==> config.mk <==
export PLATFORM = asap7
export DESIGN_NAME = spi_master
export DESIGN_NICKNAME = d
export VERILOG_FILES = /design/src/rtl/spi_pkg.sv /design/src/rtl/spi_master.sv
export SDC_FILE = /design/constraint.sdc
export NUM_CORES = 1
export LEC_CHECK = 0
export ABC_AREA = 1
export BUFFER_PORTS_ARGS = -buffer_cell BUFx2_ASAP7_75t_R
export CORE_AREA = 3 3 10.2 10.4
export CORNER = BC
export DETAILED_ROUTE_END_ITERATION = 10
export DIE_AREA = 0 0 13.2 13.4
export PLACE_DENSITY_LB_ADDON = 0.05
export SETUP_SLACK_MARGIN = 40.0
export SYNTH_ARGS = -nofsm -noshare
export SYNTH_HDL_FRONTEND = slang
export SYNTH_SLANG_ARGS = --single-unit
==> constraint.sdc <==
# times in ps, capacitances in fF
create_clock -name clk -period 211 [get_ports clk]
set_clock_uncertainty 5 [all_clocks]
set_input_delay 42.2 -clock clk [delete_from_list [all_inputs] [get_ports clk]]
set_output_delay 42.2 -clock clk [all_outputs]
set_load 10 [all_outputs]
==> src/rtl/spi_pkg.sv <==
// Shared definitions for the SPI master and companion slave benches:
// FSM state encoding, default timing constants and a sizing helper.
package spi_pkg;

  typedef enum logic [2:0] {
    IDLE  = 3'd0,
    SETUP = 3'd1,
    LOW   = 3'd2,
    HIGH  = 3'd3,
    HOLD  = 3'd4
  } state_t;

  localparam int HALF_PERIOD_DEF = 8;
  localparam int CS_SETUP_DEF    = 8;
  localparam int CS_HOLD_DEF     = 8;

  function automatic int max3(input int a, input int b, input int c);
    int m;
    m = (a > b) ? a : b;
    return (m > c) ? m : c;
  endfunction

endpackage

==> src/rtl/spi_master.sv <==
// Mode-0 SPI master moving one byte per transfer, MSB first, with
// programmable cs setup/hold and sclk half-period measured in clk cycles.
module spi_master
  import spi_pkg::*;
#(
  parameter int HALF_PERIOD = HALF_PERIOD_DEF,
  parameter int CS_SETUP    = CS_SETUP_DEF,
  parameter int CS_HOLD     = CS_HOLD_DEF
) (
  input  logic       clk,
  input  logic       reset,
  output logic       sclk,
  output logic       mosi,
  input  logic       miso,
  output logic       cs,
  input  logic [7:0] tx_data,
  input  logic       start,
  output logic       tx_ready,
  output logic [7:0] rx_data,
  output logic       rx_done
);

  localparam int MAX_CNT = max3(HALF_PERIOD, CS_SETUP, CS_HOLD);
  localparam int CNT_W   = (MAX_CNT > 1) ? $clog2(MAX_CNT) : 1;

  localparam logic [CNT_W-1:0] HALF_LAST  = CNT_W'(HALF_PERIOD - 1);
  localparam logic [CNT_W-1:0] SETUP_LAST = CNT_W'(CS_SETUP - 1);
  localparam logic [CNT_W-1:0] HOLD_LAST  = CNT_W'(CS_HOLD - 1);

  state_t           state;
  logic [CNT_W-1:0] div_cnt;
  logic [2:0]       bit_cnt;
  logic [7:0]       tx_shift;
  logic [7:0]       rx_shift;

  // All outputs are registered so cs/sclk/mosi are glitch-free at the pins.
  always_ff @(posedge clk or posedge reset) begin
    if (reset) begin
      state    <= IDLE;
      div_cnt  <= '0;
      bit_cnt  <= '0;
      tx_shift <= '0;
      rx_shift <= '0;
      sclk     <= 1'b0;
      mosi     <= 1'b0;
      cs       <= 1'b1;
      tx_ready <= 1'b1;
      rx_data  <= '0;
      rx_done  <= 1'b0;
    end else begin
      rx_done <= 1'b0;
      case (state)
        IDLE: begin
          if (start) begin
            state    <= SETUP;
            tx_shift <= tx_data;
            rx_shift <= '0;
            bit_cnt  <= '0;
            div_cnt  <= '0;
            cs       <= 1'b0;
            mosi     <= tx_data[7];
            tx_ready <= 1'b0;
          end
        end

        SETUP: begin
          if (div_cnt == SETUP_LAST) begin
            state   <= LOW;
            div_cnt <= '0;
          end else begin
            div_cnt <= div_cnt + 1'b1;
          end
        end

        LOW: begin
          if (div_cnt == HALF_LAST) begin
            state   <= HIGH;
            div_cnt <= '0;
            sclk    <= 1'b1;
          end else begin
            div_cnt <= div_cnt + 1'b1;
          end
        end

        // miso is captured on the same clk edge that drops sclk; the slave
        // only changes miso after seeing that falling edge.
        HIGH: begin
          if (div_cnt == HALF_LAST) begin
            rx_shift <= {rx_shift[6:0], miso};
            div_cnt  <= '0;
            sclk     <= 1'b0;
            if (bit_cnt == 3'd7) begin
              state <= HOLD;
              mosi  <= 1'b0;
            end else begin
              state    <= LOW;
              tx_shift <= {tx_shift[6:0], 1'b0};
              mosi     <= tx_shift[6];
              bit_cnt  <= bit_cnt + 1'b1;
            end
          end else begin
            div_cnt <= div_cnt + 1'b1;
          end
        end

        HOLD: begin
          if (div_cnt == HOLD_LAST) begin
            state    <= IDLE;
            div_cnt  <= '0;
            cs       <= 1'b1;
            tx_ready <= 1'b1;
            rx_data  <= rx_shift;
            rx_done  <= 1'b1;
          end else begin
            div_cnt <= div_cnt + 1'b1;
          end
        end

        default: begin
          state    <= IDLE;
          div_cnt  <= '0;
          sclk     <= 1'b0;
          mosi     <= 1'b0;
          cs       <= 1'b1;
          tx_ready <= 1'b1;
        end
      endcase
    end
  end

endmodule

* Word-level counts from Yosys, hierarchy flattened
Index checks and enable logic that the tools add are counted.
Cells by class: equality and inequality tests 12, mux-type cells 31, add/subtract/negate cells 2, reduce and logical (&&, ||, !) cells 13, bitwise gates (word level) 3
Operator list (count):
- 3-bit 2-to-1 mux | 10
- 7-bit 2-to-1 mux | 3
- 8-bit 2-to-1 mux | 2
- 8-bit case mux with 2 select lines | 1
- 3-bit case mux with 5 select lines | 1
- 7-bit case mux with 2 select lines | 1
- 2-bit inequality test (second input constant) | 6
- 3-bit case mux with 2 select lines | 2
- 3-bit AND reduction | 4
- 3-bit == test (second input constant) | 3
- 1-bit case mux with 3 select lines | 3
- 3-bit OR reduction | 3
- 1-bit 2-to-1 mux | 8
- 3-bit by 1-bit adder with 3-bit output (second input constant) | 2
- 3-bit by 2-bit == test with 1-bit output (second input constant) | 2
- 5-bit AND reduction | 1
- 4-bit AND reduction | 1
- 4-bit OR reduction | 1
- 3-bit by 1-bit == test with 1-bit output (second input constant) | 1
- 3-bit logical NOT | 1
- 1-bit NOT | 3
- 2-bit AND reduction | 1
- 2-bit nonzero test | 1
Word-level totals: output and inout port bits 13, register bits 36, bits of input ports 12, word-level logic and storage cells 71

* Logic depth before layout (Yosys ltp)
Gate-level depths: netlist of run 1.
word-level depth 4, gate-level depth with buffers 8, mapped depth without buffers 6

* Least setup slack after synthesis of run 1
Ideal clock, no wire load.
path type flip-flop to flip-flop, from reg state[1], to reg bit_cnt[0], setup time 15.1 ps, slack 21.4 ps, clock period less this slack 189.6 ps, stages on the path, launching flop included 7, required time 190.9 ps, buffers on the path 0, arrival time 169.5 ps, cell sequence DFFASRHQNx1 -> NOR2x2 -> NAND2x2 -> NOR2x2 -> AOI21x1 -> NAND2x1 -> NAND2x1
Between the ends: longest elaborated chain between the ends 3, elaborated cells on any way between the ends 8, classes of those cells 4 x eq/ne; 1 x mux; 3 x reduce/logical
Ends and longest elaborated chain:
- start, declared | line spi_master.sv:30 | state_t state;
- start signal, assigned | line spi_master.sv:39 | state <= IDLE;
- start signal, assigned | line spi_master.sv:55 | state <= SETUP;
- start signal, assigned | line spi_master.sv:68 | state <= LOW;
- 3-bit by 2-bit == test with 1-bit output or 3-bit logical NOT (tied branches) | line spi_master.sv:52 | case (state)
- 2-bit inequality test (no line) or 2-bit nonzero test (tied branches)
- 4-bit AND reduction (no line)
- end signal, assigned | line spi_master.sv:99 | bit_cnt <= bit_cnt + 1'b1;
- end, declared | line spi_master.sv:32 | logic [2:0] bit_cnt;
Several ways; a longest one is shown, not always the timed one. A chain may end at the register's enable or synchronous reset.

* Final worst setup path of run 1
from reg state[0], to reg tx_shift[6]
Between the ends: longest elaborated chain between the ends 3, elaborated cells on any way between the ends 8, classes of those cells 4 x eq/ne; 1 x mux; 3 x reduce/logical
Ends and longest elaborated chain:
- 3-bit by 2-bit == test with 1-bit output or 3-bit logical NOT (tied branches) | line spi_master.sv:52
- 2-bit inequality test (no line) or 2-bit nonzero test (tied branches)
- 4-bit AND reduction (no line)
- end signal, assigned | line spi_master.sv:56 | tx_shift <= tx_data;
- end signal, assigned | line spi_master.sv:97 | tx_shift <= {tx_shift[6:0], 1'b0};
- end, declared | line spi_master.sv:33 | logic [7:0] tx_shift;
Several ways; a longest one is shown, not always the timed one.

==> flow_results.org, run 1 <==
** Timing
- Post-route setup slack :: 34.3 ps
- The hold violation total from the final report came to 0.
- Setup TNS :: 0 ps
- Achievable clock frequency :: 5.66 GHz
- Setup violations remaining at the end of the flow were counted as 0.
- At the pin with the least slew margin, the transition time is 86.8 ps.
- Number of slew-limit violations in the final report :: 0
- Post-layout min period :: 177 ps
- Headroom to the max-slew limit came out at 0.729.
- RSZ-0062 raised after global routing :: yes
- Final Cycle Share :: 0.837

** GRT
- In the global route stage, overall resource usage came out at 0.0371.
- Maximum number of pins on one net before global-route repair :: 26
- The first global-routing pass estimated 858 µm of wire.
- The number of global-route vias before repair is 1858.
- After global routing the overflow that remains totals 0.

** Die
- Vertical extent of the die :: 13.4 µm
- Measured along the x axis, the die boundary spans 13.2 µm.
- After floorplanning, the core was divided into 26 placement rows.
- The initial utilization of the core area, before any placement, comes to 0.582.
- Die outline area :: 177 µm²
- Number of placed I/O pins :: 25
- The core region is 50.0 µm².

** Logic synthesis
- After synthesis, the largest family of logic cells by area is simple AND/OR/NAND/NOR gates.
- In the synthesized netlist, the number of instances is 201.
- Of the total synthesized cell area, the portion taken by full adders, half adders and majority gates is 0.
- Yosys top cell area share :: 0.468
- Sequential share of the synthesized area :: 0.468
- The area fraction in compound gates after synthesis was 0.168.
- Summed over all instances, the cell type with the most area after synthesis is DFFASRHQNx1_ASAP7_75t_R.
- The netlist uses 24 different library cells.
- Xor-xnor portion of the synthesized cell area :: 0.0110
- After synthesis, the cell types taking the most area are DFFASRHQNx1_ASAP7_75t_R (47%), NAND2x1_ASAP7_75t_R (14%), INVx1_ASAP7_75t_R (5.1%).
- Simple-gate share of the synthesized area :: 0.274
- Count of warnings emitted by yosys :: 1
- Flip-flop and latch count after synthesis :: 36
- A synthesized cell averages 0.145 µm².
- Post-synth design cell area :: 29.1 µm²

** Placed design
- Setup WS pre-CTS :: 16.4 ps
- In this run, placement finished with an instance count of 315.
- Routability-driven placement finished with a final weighted congestion of 0.520.
- Sum of net half-perimeters after detailed placement :: 393 µm
- Quantity of I/O buffers inserted on ports :: 24
- Cell area reported after detailed placement :: 34.1 µm²

** Detailed routing
- After detailed routing, the wire length on M2 is 209 µm.
- Detailed-routing iteration count for the pre-antenna-repair pass :: 4
- For this block, the initial DRC count from the detailed router was 52.
- Summed over all nets, wire length on M3 after detailed routing comes to 281 µm.
- Wirelength, routed :: 563 µm
- M4 Routed Length :: 50 µm
- Dividing the detail-routed via count by the number of cells gives 5.68.
- The detail route stage leaves a number of antenna-violating nets equal to 0.
- The final route contains 1994 vias.
- After detailed routing, the average wire length per cell comes to 1.60 µm.
- For this run, design rule violations remaining after detail routing come to 0.

** CTS
- TritonCTS built the clock tree.
- Hold repair after CTS inserted 0 buffers.
- Master cell of the clock root buffer :: BUFx2_ASAP7_75t_R
- Max Buffers Root-to-Sink :: 2
- Number of clock buffers inserted by TritonCTS :: 5
- Latest clock arrival within the worst-skew pair :: 40 ps
- Clock-pin slew was measured on the worst setup and hold paths at 28 ps.
- Clock sink count :: 36
- CTS HTree Levels :: 2

** Critical path
- The most critical setup path has its startpoint at state[0].
- For the worst setup path, the data required time is 233 ps.
- Along the worst path, the maximum fanout reaches 5.
- Worst reg2reg path startpoint :: state[0]
- Signal arrival time at the worst endpoint :: 199 ps
- The worst setup path is launched from a flop.
- Crit Path Class :: flop to flop
- Category of the worst setup path capture point :: flop

** Final layout
- For this run, the post-layout net count is 310.
- After the flow finishes, the layout carries non-filler instances totaling 351.
- After filler insertion, the fill cell instance count of the layout stands at 246.
- Non-Filler Cell Area, Final :: 38.8 µm²
- Share of cells above drive strength 1 :: 0.321
- The repair_antennas step left the layout with diodes totalling 0.
- The area growth from synthesis to layout is 33.2%.

** Flow run
- Max-cap violations in this run came to 0.

** Hold path
- Class of the tightest hold or removal check :: primary input to flop
- Hold Startpoint :: miso

** Status
- The run finished with clean final reports.

** Power
- Static Leak :: 20.2 nW
- The design draws 1.28 mW.
- Total power density per cell area :: 33000 nW/µm²
- Maximum ir drop on the vdd rail :: 7.26 mV
layer usage:
| layer | vias up | GRT usage | share of wire |
|---|---|---|---|
| M6 | 0 | 0 | 0 |
| M2 | 1118 | 0.0763 | 0.37 |
| M3 | 83 | 0.0718 | 0.50 |
| M7 | - | 0 | 0 |
| M1 | 773 | - | - |
| M4 | 20 | 0.0201 | 0.089 |
| M5 | 0 | 0.0125 | 0.039 |
synthesized netlist by cell type:
cell                     number
NOR2x1_ASAP7_75t_R           15
NAND2x1_ASAP7_75t_R          47
NOR3x1_ASAP7_75t_R            3
NOR2x2_ASAP7_75t_R            3
AND2x2_ASAP7_75t_R            1
INVx2_ASAP7_75t_R             1
AND3x1_ASAP7_75t_R            1
NAND3x1_ASAP7_75t_R           1
INVx5_ASAP7_75t_R             1
NAND2x2_ASAP7_75t_R           5
BUFx3_ASAP7_75t_R             1
DFFASRHQNx1_ASAP7_75t_R      36
AO22x1_ASAP7_75t_R            1
BUFx2_ASAP7_75t_R             1
BUFx6f_ASAP7_75t_R            3
TIEHIx1_ASAP7_75t_R           1
NOR3x2_ASAP7_75t_R            2
INVx1_ASAP7_75t_R            34
AOI21x1_ASAP7_75t_R           8
OAI21x1_ASAP7_75t_R          12
XOR2x2_ASAP7_75t_R            2
OA21x2_ASAP7_75t_R            2
OAI22x1_ASAP7_75t_R           8
AO21x1_ASAP7_75t_R           12
final timing paths:
kind / end / slack [ps] / cells after the start
setup / recovery: tx_shift[6] / 34 / 8
hold / removal: rx_shift[0] / 5 / 3
setup reg to reg: tx_shift[6] / 34 / 8
hold reg to reg: rx_shift[7] / 34 / 1
max in group asynchronous: tx_shift[5] / 132 / 3
min in group asynchronous: div_cnt[0] / 13 / 2
stage by stage:
stage / util / hold slack, ps
2_1_floorplan: - / 32.9
3_3_place_gp: 0.682 / 34.4
3_5_place_dp: 0.682 / 34.4
4_1_cts: 0.738 / 5.11
5_1_grt: 0.776 / 3.13
6_report: 0.776 / 5.18
critical path: stages, from the launching register on:
cell,delay (ps)
DFFASRHQNx1_ASAP7_75t_R,46
BUFx6f_ASAP7_75t_R,18
BUFx6f_ASAP7_75t_R,15
NOR3x2_ASAP7_75t_R,13
NAND2x2_ASAP7_75t_R,12
AOI21x1_ASAP7_75t_R,15
BUFx3_ASAP7_75t_R,19
NAND2x1_ASAP7_75t_R,8
NAND2x1_ASAP7_75t_R,8
power by group:
part | leakage [nW] | internal (mW) | switching, mW
clock | 0.560 | 0.0698 | 0.0942
sequential | 3.83 | 0.288 | 0.0552
combinational | 15.8 | 0.325 | 0.447
final cells by class:
class | instances | area (µm²) | share of cell area
multi-input cells | 123 | 13.8 | 0.356
flip-flops and latches | 36 | 13.6 | 0.352
repair buffers | 60 | 5.80 | 0.150
inverters | 36 | 1.71 | 0.0440
tie cells | 36 | 1.57 | 0.0406
well taps | 52 | 1.52 | 0.0391
clock buffers | 6 | 0.598 | 0.0154
clock inverters | 2 | 0.160 | 0.00413
cell usage in the layout (no fill, tap or decap), types with 8 or more instances in the layout:
| master | Yosys | layout |
|---|---|---|
| BUFx3_ASAP7_75t_R | 1 | 35 |
| INVx1_ASAP7_75t_R | 34 | 31 |
| OAI21x1_ASAP7_75t_R | 12 | 12 |
| NAND2x1_ASAP7_75t_R | 47 | 42 |
| BUFx6f_ASAP7_75t_R | 3 | 12 |
| AOI21x1_ASAP7_75t_R | 8 | 8 |
| OAI22x1_ASAP7_75t_R | 8 | 8 |
| TIEHIx1_ASAP7_75t_R | 1 | 36 |
| BUFx2_ASAP7_75t_R | 1 | 17 |
| NOR2x1_ASAP7_75t_R | 15 | 14 |
| AO21x1_ASAP7_75t_R | 12 | 12 |
| NAND2x2_ASAP7_75t_R | 5 | 10 |
| DFFASRHQNx1_ASAP7_75t_R | 36 | 36 |
timing repair:
item                                    CTS  global route
setup buffers                            17            10
endpoints found under the setup margin   36            37
pin swaps                                 6            15
resized for setup                        10            29
cloned                                    0             1
registers in the layout, indices dropped and copies added, names as in the netlist:
| name | cells |
|---|---|
| mosi | 1 |
| state | 3 |
| rx_shift | 8 |
| div_cnt | 3 |
| tx_shift | 7 |
| tx_ready | 1 |
| rx_data | 8 |
| bit_cnt | 3 |
| rx_done | 1 |
| sclk | 1 |
logic make-up (layout without fill, tap and decap cells):
family / after synthesis / in the layout
flops: 36 / 36
simple gates: 78 / 78
other cells: 1 / 36
buf+inv: 41 / 104
compound gates: 43 / 43
xor+xnor: 2 / 2
No activity file was read; power rests on OpenSTA's default activity.
==> inputs of run 2 (changes only) <==
--- a/config.mk
+++ b/config.mk
@@ -5,12 +5,12 @@
 export SDC_FILE = /design/constraint.sdc
 export NUM_CORES = 1
 export LEC_CHECK = 0
-export ABC_AREA = 1
+export ABC_AREA = 0
 export BUFFER_PORTS_ARGS = -buffer_cell BUFx2_ASAP7_75t_R
-export CORE_AREA = 3 3 10.2 10.4
+export CORE_AREA = 3 3 10.5 10.7
 export CORNER = BC
 export DETAILED_ROUTE_END_ITERATION = 10
-export DIE_AREA = 0 0 13.2 13.4
+export DIE_AREA = 0 0 13.5 13.7
 export PLACE_DENSITY_LB_ADDON = 0.05
 export SETUP_SLACK_MARGIN = 40.0
 export SYNTH_ARGS = -nofsm -noshare
==> constraint.sdc (replaced) <==
# times in ps, capacitances in fF
create_clock -name clk -period 161 [get_ports clk]
set_clock_uncertainty 5 [all_clocks]
set_input_delay 32.2 -clock clk [delete_from_list [all_inputs] [get_ports clk]]
set_output_delay 32.2 -clock clk [all_outputs]
set_load 10 [all_outputs]
==> run 2 against run 1 <==
  * The run now ends with negative setup slack unresolved
  * Maximum frequency up 0.45%
  * Critical path depth fell by 2
  * Worst setup slack lost 49 ps
  * Sequential cell count stayed put
  * Synthesized area decreased by 4.8%
  * Cell area is 2.6% higher
  * Clock power rose by 21%
  * Synthesized cell count down 7.5%
  * Count of clock-buffer cells in the layout is 1 higher
  * Sequential share of layout area is 0.89 points lower
  * Final cell count is the same
  * Largest cell class is now sequential cells
  * Largest power group unchanged
  * Highest routed layer unchanged
==> flow_results.org, run 2 <==
** CTS
- Number of clock buffers inserted by TritonCTS :: 5 (unchanged)
- The maximum buffer depth of the clock tree is 2 (unchanged).
- The total number of H-tree levels was 2 (unchanged).
- The root buffer cell was BUFx2_ASAP7_75t_R (unchanged).
- Latest clock arrival within the worst-skew pair :: 39 ps (was 40 ps)
- The number of clock sinks is 36 (unchanged).
- The clock tree from TritonCTS is built (unchanged).
- The clock-pin slew on the worst setup and hold paths came to 25 ps (was 28 ps).

** Critical path
- Crit Path Class :: flop to flop (unchanged)
- Crit start category :: flop (unchanged)
- The longest individual stage delay on the worst path came to 52 ps (was 46 ps).
- Category of the worst setup path capture point :: flop (unchanged)
- The cell with the largest stage delay on the worst path is DFFASRHQNx1_ASAP7_75t_R (unchanged).
- CP max FO :: 8 (was 5)
- The top cell family by delay on the critical path is simple AND/OR/NAND/NOR gates (was buffers and inverters).
- List of cells traversed by the critical path :: BUFx3 > NOR2x2 > BUFx6f > AND3x4 > OR3x1 > OAI21x1 (was BUFx6f > BUFx6f > NOR3x2 > NAND2x2 > AOI21x1 > BUFx3 > NAND2x1 > NAND2x1)
- Count of buffering cells on the critical path with inverters included :: 2 (was 3)
- Signal arrival time at the worst endpoint :: 196 ps (was 199 ps)
- Required time at the worst-slack endpoint :: 181 ps (was 233 ps)

** Logic synthesis
- List of most frequent post-synthesis cells: DFFASRHQNx1_ASAP7_75t_R (36), INVx1_ASAP7_75t_R (23), AND3x1_ASAP7_75t_R (14), NAND2x1_ASAP7_75t_R (14), AOI21x1_ASAP7_75t_R (13) (was NAND2x1_ASAP7_75t_R (47), DFFASRHQNx1_ASAP7_75t_R (36), INVx1_ASAP7_75t_R (34), NOR2x1_ASAP7_75t_R (15)).
- The register bit total from synthesis is 36 (unchanged).
- Mean Syn Cell Area :: 0.149 µm² (was 0.145 µm²)
- Primary flip-flop cell chosen by synthesis mapping :: DFFASRHQNx1_ASAP7_75t_R (unchanged)
- The mapped cell area came to 27.7 µm² (was 29.1 µm²).
- The number of instances in the synthesized netlist came to 186 (was 201).
- Yosys top cell area share :: 0.492 (was 0.468)
- The count of different cell masters after synthesis came to 29 (was 24).
- Sequential share of the synthesized area :: 0.492 (was 0.468)
- Top post-synthesis cells by area :: DFFASRHQNx1_ASAP7_75t_R (49%), AOI21x1_ASAP7_75t_R (5.5%), OAI21x1_ASAP7_75t_R (4.6%) (was DFFASRHQNx1_ASAP7_75t_R (47%), NAND2x1_ASAP7_75t_R (14%), INVx1_ASAP7_75t_R (5.1%))
- The number of warnings printed during yosys synthesis is 1 (unchanged).
- The leading cell type by number of instances after synthesis is DFFASRHQNx1_ASAP7_75t_R (was NAND2x1_ASAP7_75t_R).
- The share of flip-flops with an asynchronous set or reset after synthesis is 1.00 (unchanged).
- Largest area contributor in the synthesized netlist :: DFFASRHQNx1_ASAP7_75t_R (unchanged)

** GRT
- Via count of the first global-routing pass :: 2027 (was 1858)
- The M3 capacity usage during global routing is 0.0818 (was 0.0718).
- The highest-utilization routing layer at the global route stage is M3 (was M2).
- First-pass GRT wire length :: 976 µm (was 858 µm)
- The aggregate global routing overflow is 0 (unchanged).
- Overall track demand over capacity in global routing :: 0.0400 (was 0.0371)
- Maximum number of pins on one net before global-route repair :: 23 (was 26)
- M4 layer usage reported by global route :: 0.0172 (was 0.0201)
- The M2 track demand over resource was 0.0812 (was 0.0763).

** Detailed routing
- The M3 wire length came to 320 µm (was 281 µm).
- Wirelength, routed :: 618 µm (was 563 µm)
- M4 Routed Length :: 58 µm (was 50 µm)
- The wire length per cell was 1.76 µm (was 1.60 µm).
- Vias per std cell :: 6.19 (was 5.68)
- The routed length on M2 is 219 µm (was 209 µm).
- The starting DRC count in detailed routing was 50 (was 52).
- The DRC violations left came to 0 (unchanged).
- Routed Antenna Nets :: 0 (unchanged)
- The vias after detailed routing is 2173 (was 1994).
- Detailed-routing iteration count for the pre-antenna-repair pass :: 3 (was 4)

** Power
- Total power density per cell area :: 46500 nW/µm² (was 33000 nW/µm²)
- The leakage power of the design was 24.7 nW (was 20.2 nW).
- The worst vdd rail ir drop was 10.3 mV (was 7.26 mV).

** Timing
- RSZ-0062 raised after global routing :: yes (unchanged)
- Number of slew-limit violations in the final report :: 0 (unchanged)
- Number of failing setup endpoints in the final timing report :: 34 (was 0)
- Post-route setup slack :: -14.9 ps (was 34.3 ps)
- Achievable clock frequency :: 5.68 GHz (was 5.66 GHz)
- The hold violation total from the final report is 0 (unchanged).
- The worst slew margin relative to its limit is 0.771 (was 0.729).
- The post-route minimum period was 176 ps (was 177 ps).
- The slew at the pin with the worst max-slew slack is 73.4 ps (was 86.8 ps).
- Setup TNS :: -369 ps (was 0 ps)
- Final Cycle Share :: 1.09 (was 0.837)

** Die
- The area of the placeable core is 54.3 µm² (was 50.0 µm²).
- The chip width is 13.5 µm (was 13.2 µm).
- The number of top-level pins came to 25 (unchanged).
- Die outline area :: 185 µm² (was 177 µm²)
- Effective utilization at floorplan :: 0.510 (was 0.582)
- Vertical extent of the die :: 13.7 µm (was 13.4 µm)
- The count of standard-cell rows is 27 (was 26).

** Final layout
- Area delta synth->final :: 43.6% (was 33.2%)
- Share of cells above drive strength 1 :: 0.455 (was 0.321)
- Largest registers in the final layout :: rx_data: 8 flops, rx_shift: 8 flops, tx_shift: 7 flops (unchanged)
- Most frequent cells in the layout :: DFFASRHQNx1_ASAP7_75t_R (36), TIEHIx1_ASAP7_75t_R (36), BUFx3_ASAP7_75t_R (34), BUFx6f_ASAP7_75t_R (31), BUFx2_ASAP7_75t_R (20) (was NAND2x1_ASAP7_75t_R (42), DFFASRHQNx1_ASAP7_75t_R (36), TIEHIx1_ASAP7_75t_R (36), BUFx3_ASAP7_75t_R (35), INVx1_ASAP7_75t_R (31))
- The final core area utilization came to 0.733 (was 0.776).
- The count of inserted antenna diode cells came to 0 (unchanged).
- Filler-free cell count of the finished design :: 351 (unchanged)
- The post-layout net count was 308 (was 310).

** Placed design
- Final weighted congestion in routability-driven placement :: 0.539 (was 0.520)
- The number of placed cells counting well taps came to 317 (was 315).
- Sum of net half-perimeters after detailed placement :: 434 µm (was 393 µm)
- Quantity of I/O buffers inserted on ports :: 24 (unchanged)

** Flow run
- The number of maximum-capacitance violations is 0 (unchanged).

** Status
- Violations in the final reports :: negative setup slack
- Outcome :: complete, but fails checks (was completed)

** Hold path
- Class of the tightest hold or removal check :: primary input to flop (unchanged)
run 2: area by class of cell:
class	count	area (µm²)
Timing Repair Buffer	80	8.63
Inverter	23	1.12
Multi-Input combinational cell	114	12.6
Clock buffer	7	0.612
Tie cell	36	1.57
Sequential cell	36	13.6
Tap cell	54	1.57
Clock inverter	1	0.0875
Fill cell	292	14.5
run 2: per-stage QoR:
step	setup slack, ps	hold slack, ps	area [µm²]	total power, mW
final	-14.9	6.11	39.8	1.85
after global routing	-19.6	4.18	39.8	1.91
after CTS	-14.7	5.45	38.8	1.78
after detailed placement	-25.9	34.1	34.4	1.41
after global placement	-21.7	33.5	34.4	1.40
after floorplan	-18.9	32.1	29.9	1.25
run 2: path summary, 6_finish.rpt:
kind                             start           to  slack, ps  depth (start not counted)
hold reg to reg            rx_shift[4]  rx_shift[5]         35                          1
hold / removal              tx_data[0]  tx_shift[0]          6                          3
setup / recovery              state[0]  rx_shift[4]        -15                          6
min in group asynchronous        reset   div_cnt[2]         11                          3
max in group asynchronous        reset  tx_shift[6]         86                          4
setup reg to reg              state[0]  rx_shift[4]        -15                          6
run 2: timing repair:
action / CTS / global route
setup endpoints to repair: 49 / 49
cloned: 4 / 0
hold endpoints to repair: 6 / 0
pin swaps: 22 / 18
gates resized for setup: 58 / 15
hold buffers: 2 / 0
setup buffers: 15 / 5
run 2: cell families (layout without fill, tap and decap cells):
family	count (synthesis)	count (layout)	synth area share
AOI/OAI and AO/OA	57	58	0.230
and+or+nand+nor	54	54	0.180
DFF	36	36	0.492
buffers and inverters	36	111	0.0841
xor gates and xnor gates	2	2	0.0116
other	1	36	0.00158
run 2: worst reg2reg max path, stage by stage (launching register included):
cell and delay, ps:
DFFASRHQNx1_ASAP7_75t_R 52, BUFx3_ASAP7_75t_R 20, NOR2x2_ASAP7_75t_R 13, BUFx6f_ASAP7_75t_R 17
AND3x4_ASAP7_75t_R 24, OR3x1_ASAP7_75t_R 26, OAI21x1_ASAP7_75t_R 7
run 2: metal layers:
layer	vias to the layer above	part of all wire
M7	-	0
M4	19	0.094
M2	1233	0.35
M1	820	-
M6	0	0
M3	101	0.52
M5	0	0.032
run 2: where the power goes:
group	leakage [nW]	total, mW	switching, mW	internal, mW
clock network	0.478	0.199	0.117	0.0817
logic	20.3	1.09	0.504	0.591
registers	3.98	0.559	0.108	0.451
total	24.7	1.85	0.729	1.12
==> inputs of run 3 (changes only) <==
--- a/config.mk
+++ b/config.mk
@@ -12,6 +12,7 @@
 export DETAILED_ROUTE_END_ITERATION = 10
 export DIE_AREA = 0 0 13.5 13.7
 export PLACE_DENSITY_LB_ADDON = 0.05
+export RECOVER_POWER = 25
 export SETUP_SLACK_MARGIN = 40.0
 export SYNTH_ARGS = -nofsm -noshare
 export SYNTH_HDL_FRONTEND = slang
==> run 3 against run 2 <==
  * The flow still finishes with violations (negative setup slack)
  * Worst setup slack did not move
  * Sequential share of layout area barely moved
  * Maximum frequency did not move
  * Utilization barely moved
==> flow_results.org, run 3 (synthesis results as in run 2) <==
** Final layout
- The count of inserted antenna diode cells came to 0 (unchanged).
- Combined flip-flop and latch cell area :: 13.6 µm² (unchanged)
- The final core area utilization came to 0.733 (about the same).
- The combined area of the multi-input logic cells is 12.6 µm² (unchanged).
- Layout Nets :: 308 (unchanged)
- Filler-free cell count of the finished design :: 351 (unchanged)
- Non-Filler Cell Area, Final :: 39.8 µm² (about the same)
- Largest registers in the final layout: rx_data: 8 flops, rx_shift: 8 flops, tx_shift: 7 flops (unchanged).
- Most frequent cells in the layout: DFFASRHQNx1_ASAP7_75t_R (36), TIEHIx1_ASAP7_75t_R (36), BUFx3_ASAP7_75t_R (34), BUFx6f_ASAP7_75t_R (31), BUFx2_ASAP7_75t_R (20) (unchanged).
- The fraction of final layout cells sized beyond drive strength 1 came to 0.451 (was 0.455).
- The area growth from synthesis to layout is 43.5% (was 43.6%).
- The fill cell total of the finished layout came to 293 (was 292).

** CTS
- Number of clock buffers inserted by TritonCTS :: 5 (unchanged)
- Clock transition at path regs :: 25 ps (about the same)
- The total number of H-tree levels came to 2 (unchanged).
- Master cell of the clock root buffer :: BUFx2_ASAP7_75t_R (unchanged)
- The clock tree from TritonCTS is built (unchanged).
- Clock sink count :: 36 (unchanged)
- Latest clock arrival within the worst-skew pair :: 39 ps (about the same)
- The maximum buffer depth of the clock tree is 2 (unchanged).

** Critical path
- The arrival time of the worst setup path came to 196 ps (about the same).
- The startpoint type of the worst setup path is a flop (unchanged).
- Category of the worst setup path capture point :: flop (unchanged)
- Required time at the worst-slack endpoint :: 181 ps (about the same)
- The terminus of the critical flop-to-flop path is rx_shift[4] (unchanged).
- Crit Path Class :: flop to flop (unchanged)
- Crit path max-delay cell type :: DFFASRHQNx1_ASAP7_75t_R (unchanged)
- The cell depth of the worst flop-to-flop path came to 6 (unchanged).
- The longest individual stage delay on the worst path was 52 ps (about the same).
- The setup slack of the most critical reg-to-reg path came to -15 ps (about the same).
- List of cells traversed by the critical path: BUFx3 > NOR2x2 > BUFx6f > AND3x4 > OR3x1 > OAI21x1 (unchanged).
- The maximum fanout along the worst path is 8 (unchanged).
- Worst reg2reg path startpoint :: state[0] (unchanged)
- Crit. Startpoint :: state[0] (unchanged)

** Placed design
- The post-placement worst setup slack came to -25.9 ps (unchanged).
- The placed wire-length estimate was 434 µm (unchanged).
- The post-place instance area came to 34.4 µm² (unchanged).
- The number of placed cells counting well taps is 317 (unchanged).
- Quantity of I/O buffers inserted on ports :: 24 (unchanged)
- The placer congestion estimate is 0.539 (unchanged).

** Timing
- The number of max-slew violations in the final report is 0 (unchanged).
- Final Cycle Share :: 1.09 (unchanged)
- RSZ-0062 raised after global routing: yes (unchanged).
- The setup-violating endpoint count in the final report came to 34 (unchanged).
- Hold WS :: 6.11 ps (unchanged)
- Post-layout min period :: 176 ps (unchanged)
- Achievable clock frequency :: 5.68 GHz (unchanged)
- Slew @ Worst Pin :: 140 ps (was 73.4 ps)
- Post-route setup slack :: -14.9 ps (unchanged)
- Setup TNS :: -369 ps (unchanged)
- The hold violation total from the final report is 0 (unchanged).
- Worst slew margin relative to its limit :: 0.562 (was 0.771)

** Detailed routing
- The number of antenna-violating nets in the routed design is 0 (unchanged).
- The M3 wire length came to 320 µm (unchanged).
- Count of routing violations after the opening detailed-route iteration :: 50 (unchanged)
- The DRC violations left came to 0 (unchanged).
- M4 Routed Length :: 58 µm (unchanged)
- Vias per std cell :: 6.19 (unchanged)
- Avg WL per Cell :: 1.76 µm (unchanged)
- Wirelength, routed :: 618 µm (unchanged)
- Vias after detailed routing :: 2173 (unchanged)
- Routed length on M2 :: 219 µm (unchanged)
- The first-pass detailed-route iteration total came to 3 (unchanged).

** GRT
- The global-route wire length before repair is 976 µm (unchanged).
- GRT overflow :: 0 (unchanged)
- Maximum number of pins on one net before global-route repair :: 23 (unchanged)
- Overall track demand over capacity in global routing :: 0.0400 (unchanged)
- Via count of the first global-routing pass :: 2027 (unchanged)

** Hold path
- The worst hold path cell count came to 3 (unchanged).
- The classification of the worst-slack hold path is primary input to flop (unchanged).
- The critical hold path startpoint is tx_data[0] (unchanged).
- The sink of the worst hold path is tx_shift[0] (unchanged).

** Power
- Maximum ir drop on the vdd rail :: 10.3 mV (about the same)
- The power per cell area is 46500 nW/µm² (about the same).
- Static Leak :: 24.7 nW (about the same)
- The power after layout is 1.85 mW (about the same).

** Flow run
- Max_cap viols :: 0 (unchanged)

** Die
- Effective utilization at floorplan :: 0.510 (unchanged)
- Std-Cell Core Area :: 54.3 µm² (unchanged)
- The count of standard-cell rows came to 27 (unchanged).
- The chip width came to 13.5 µm (unchanged).
- The full die area is 185 µm² (unchanged).
- The die boundary height came to 13.7 µm (unchanged).
- Number of placed I/O pins :: 25 (unchanged)

** Status
- Outcome: complete, but fails checks (unchanged).
- Violations in the final reports :: negative setup slack (unchanged)
-- run 3: what timing repair did --
item,CTS,global route
setup buffers,15,5
pin swaps,22,18
setup endpoints to repair,49,49
hold buffers,2,0
hold endpoints to repair,6,0
cloned,4,0
gates resized for setup,58,15
-- run 3: report_power, final --
| group | total (mW) | internal [mW] | switching [mW] |
|---|---|---|---|
| Sequential | 0.559 | 0.451 | 0.108 |
| Clock | 0.199 | 0.0817 | 0.117 |
| Combinational | 1.09 | 0.591 | 0.504 |
| Total | 1.85 | 1.12 | 0.729 |
-- run 3: cell type report --
| class | count | area share |
|---|---|---|
| Clock buffer | 7 | 0.0154 |
| Clock inverter | 1 | 0.00220 |
| Inverter | 23 | 0.0278 |
| Multi-Input combinational cell | 114 | 0.316 |
| Sequential cell | 36 | 0.343 |
| Tap cell | 54 | 0.0396 |
| Tie cell | 36 | 0.0396 |
| Timing Repair Buffer | 80 | 0.217 |
-- run 3: metal layers --
layer / vias up / global-route usage / share of wire
M1: 820 / - / -
M5: 0 / 0.0134 / 0.032
M4: 19 / 0.0172 / 0.094
M3: 101 / 0.0818 / 0.52
M2: 1233 / 0.0812 / 0.35
M7: - / 0 / 0
M6: 0 / 0 / 0
-- run 3: how the worst max path moves through the flow --
| stage | slack (ps) | end | depth (start not counted) |
|---|---|---|---|
| final | -15 | rx_shift[4] | 6 |
| after global placement | -22 | tx_shift[1] | 4 |
| after detailed placement | -26 | tx_shift[2] | 4 |
| after floorplan | -19 | rx_shift[0] | 6 |
| after global routing | -20 | rx_shift[6] | 6 |
| after CTS | -15 | bit_cnt[0] | 5 |
-- run 3: critical path: cells and delay by family (launching register included) --
| family | cells | cell delay (ps) |
|---|---|---|
| simple gates | 3 | 61 |
| flops | 1 | 52 |
| compound gates | 1 | 6 |
| buf+inv | 2 | 36 |
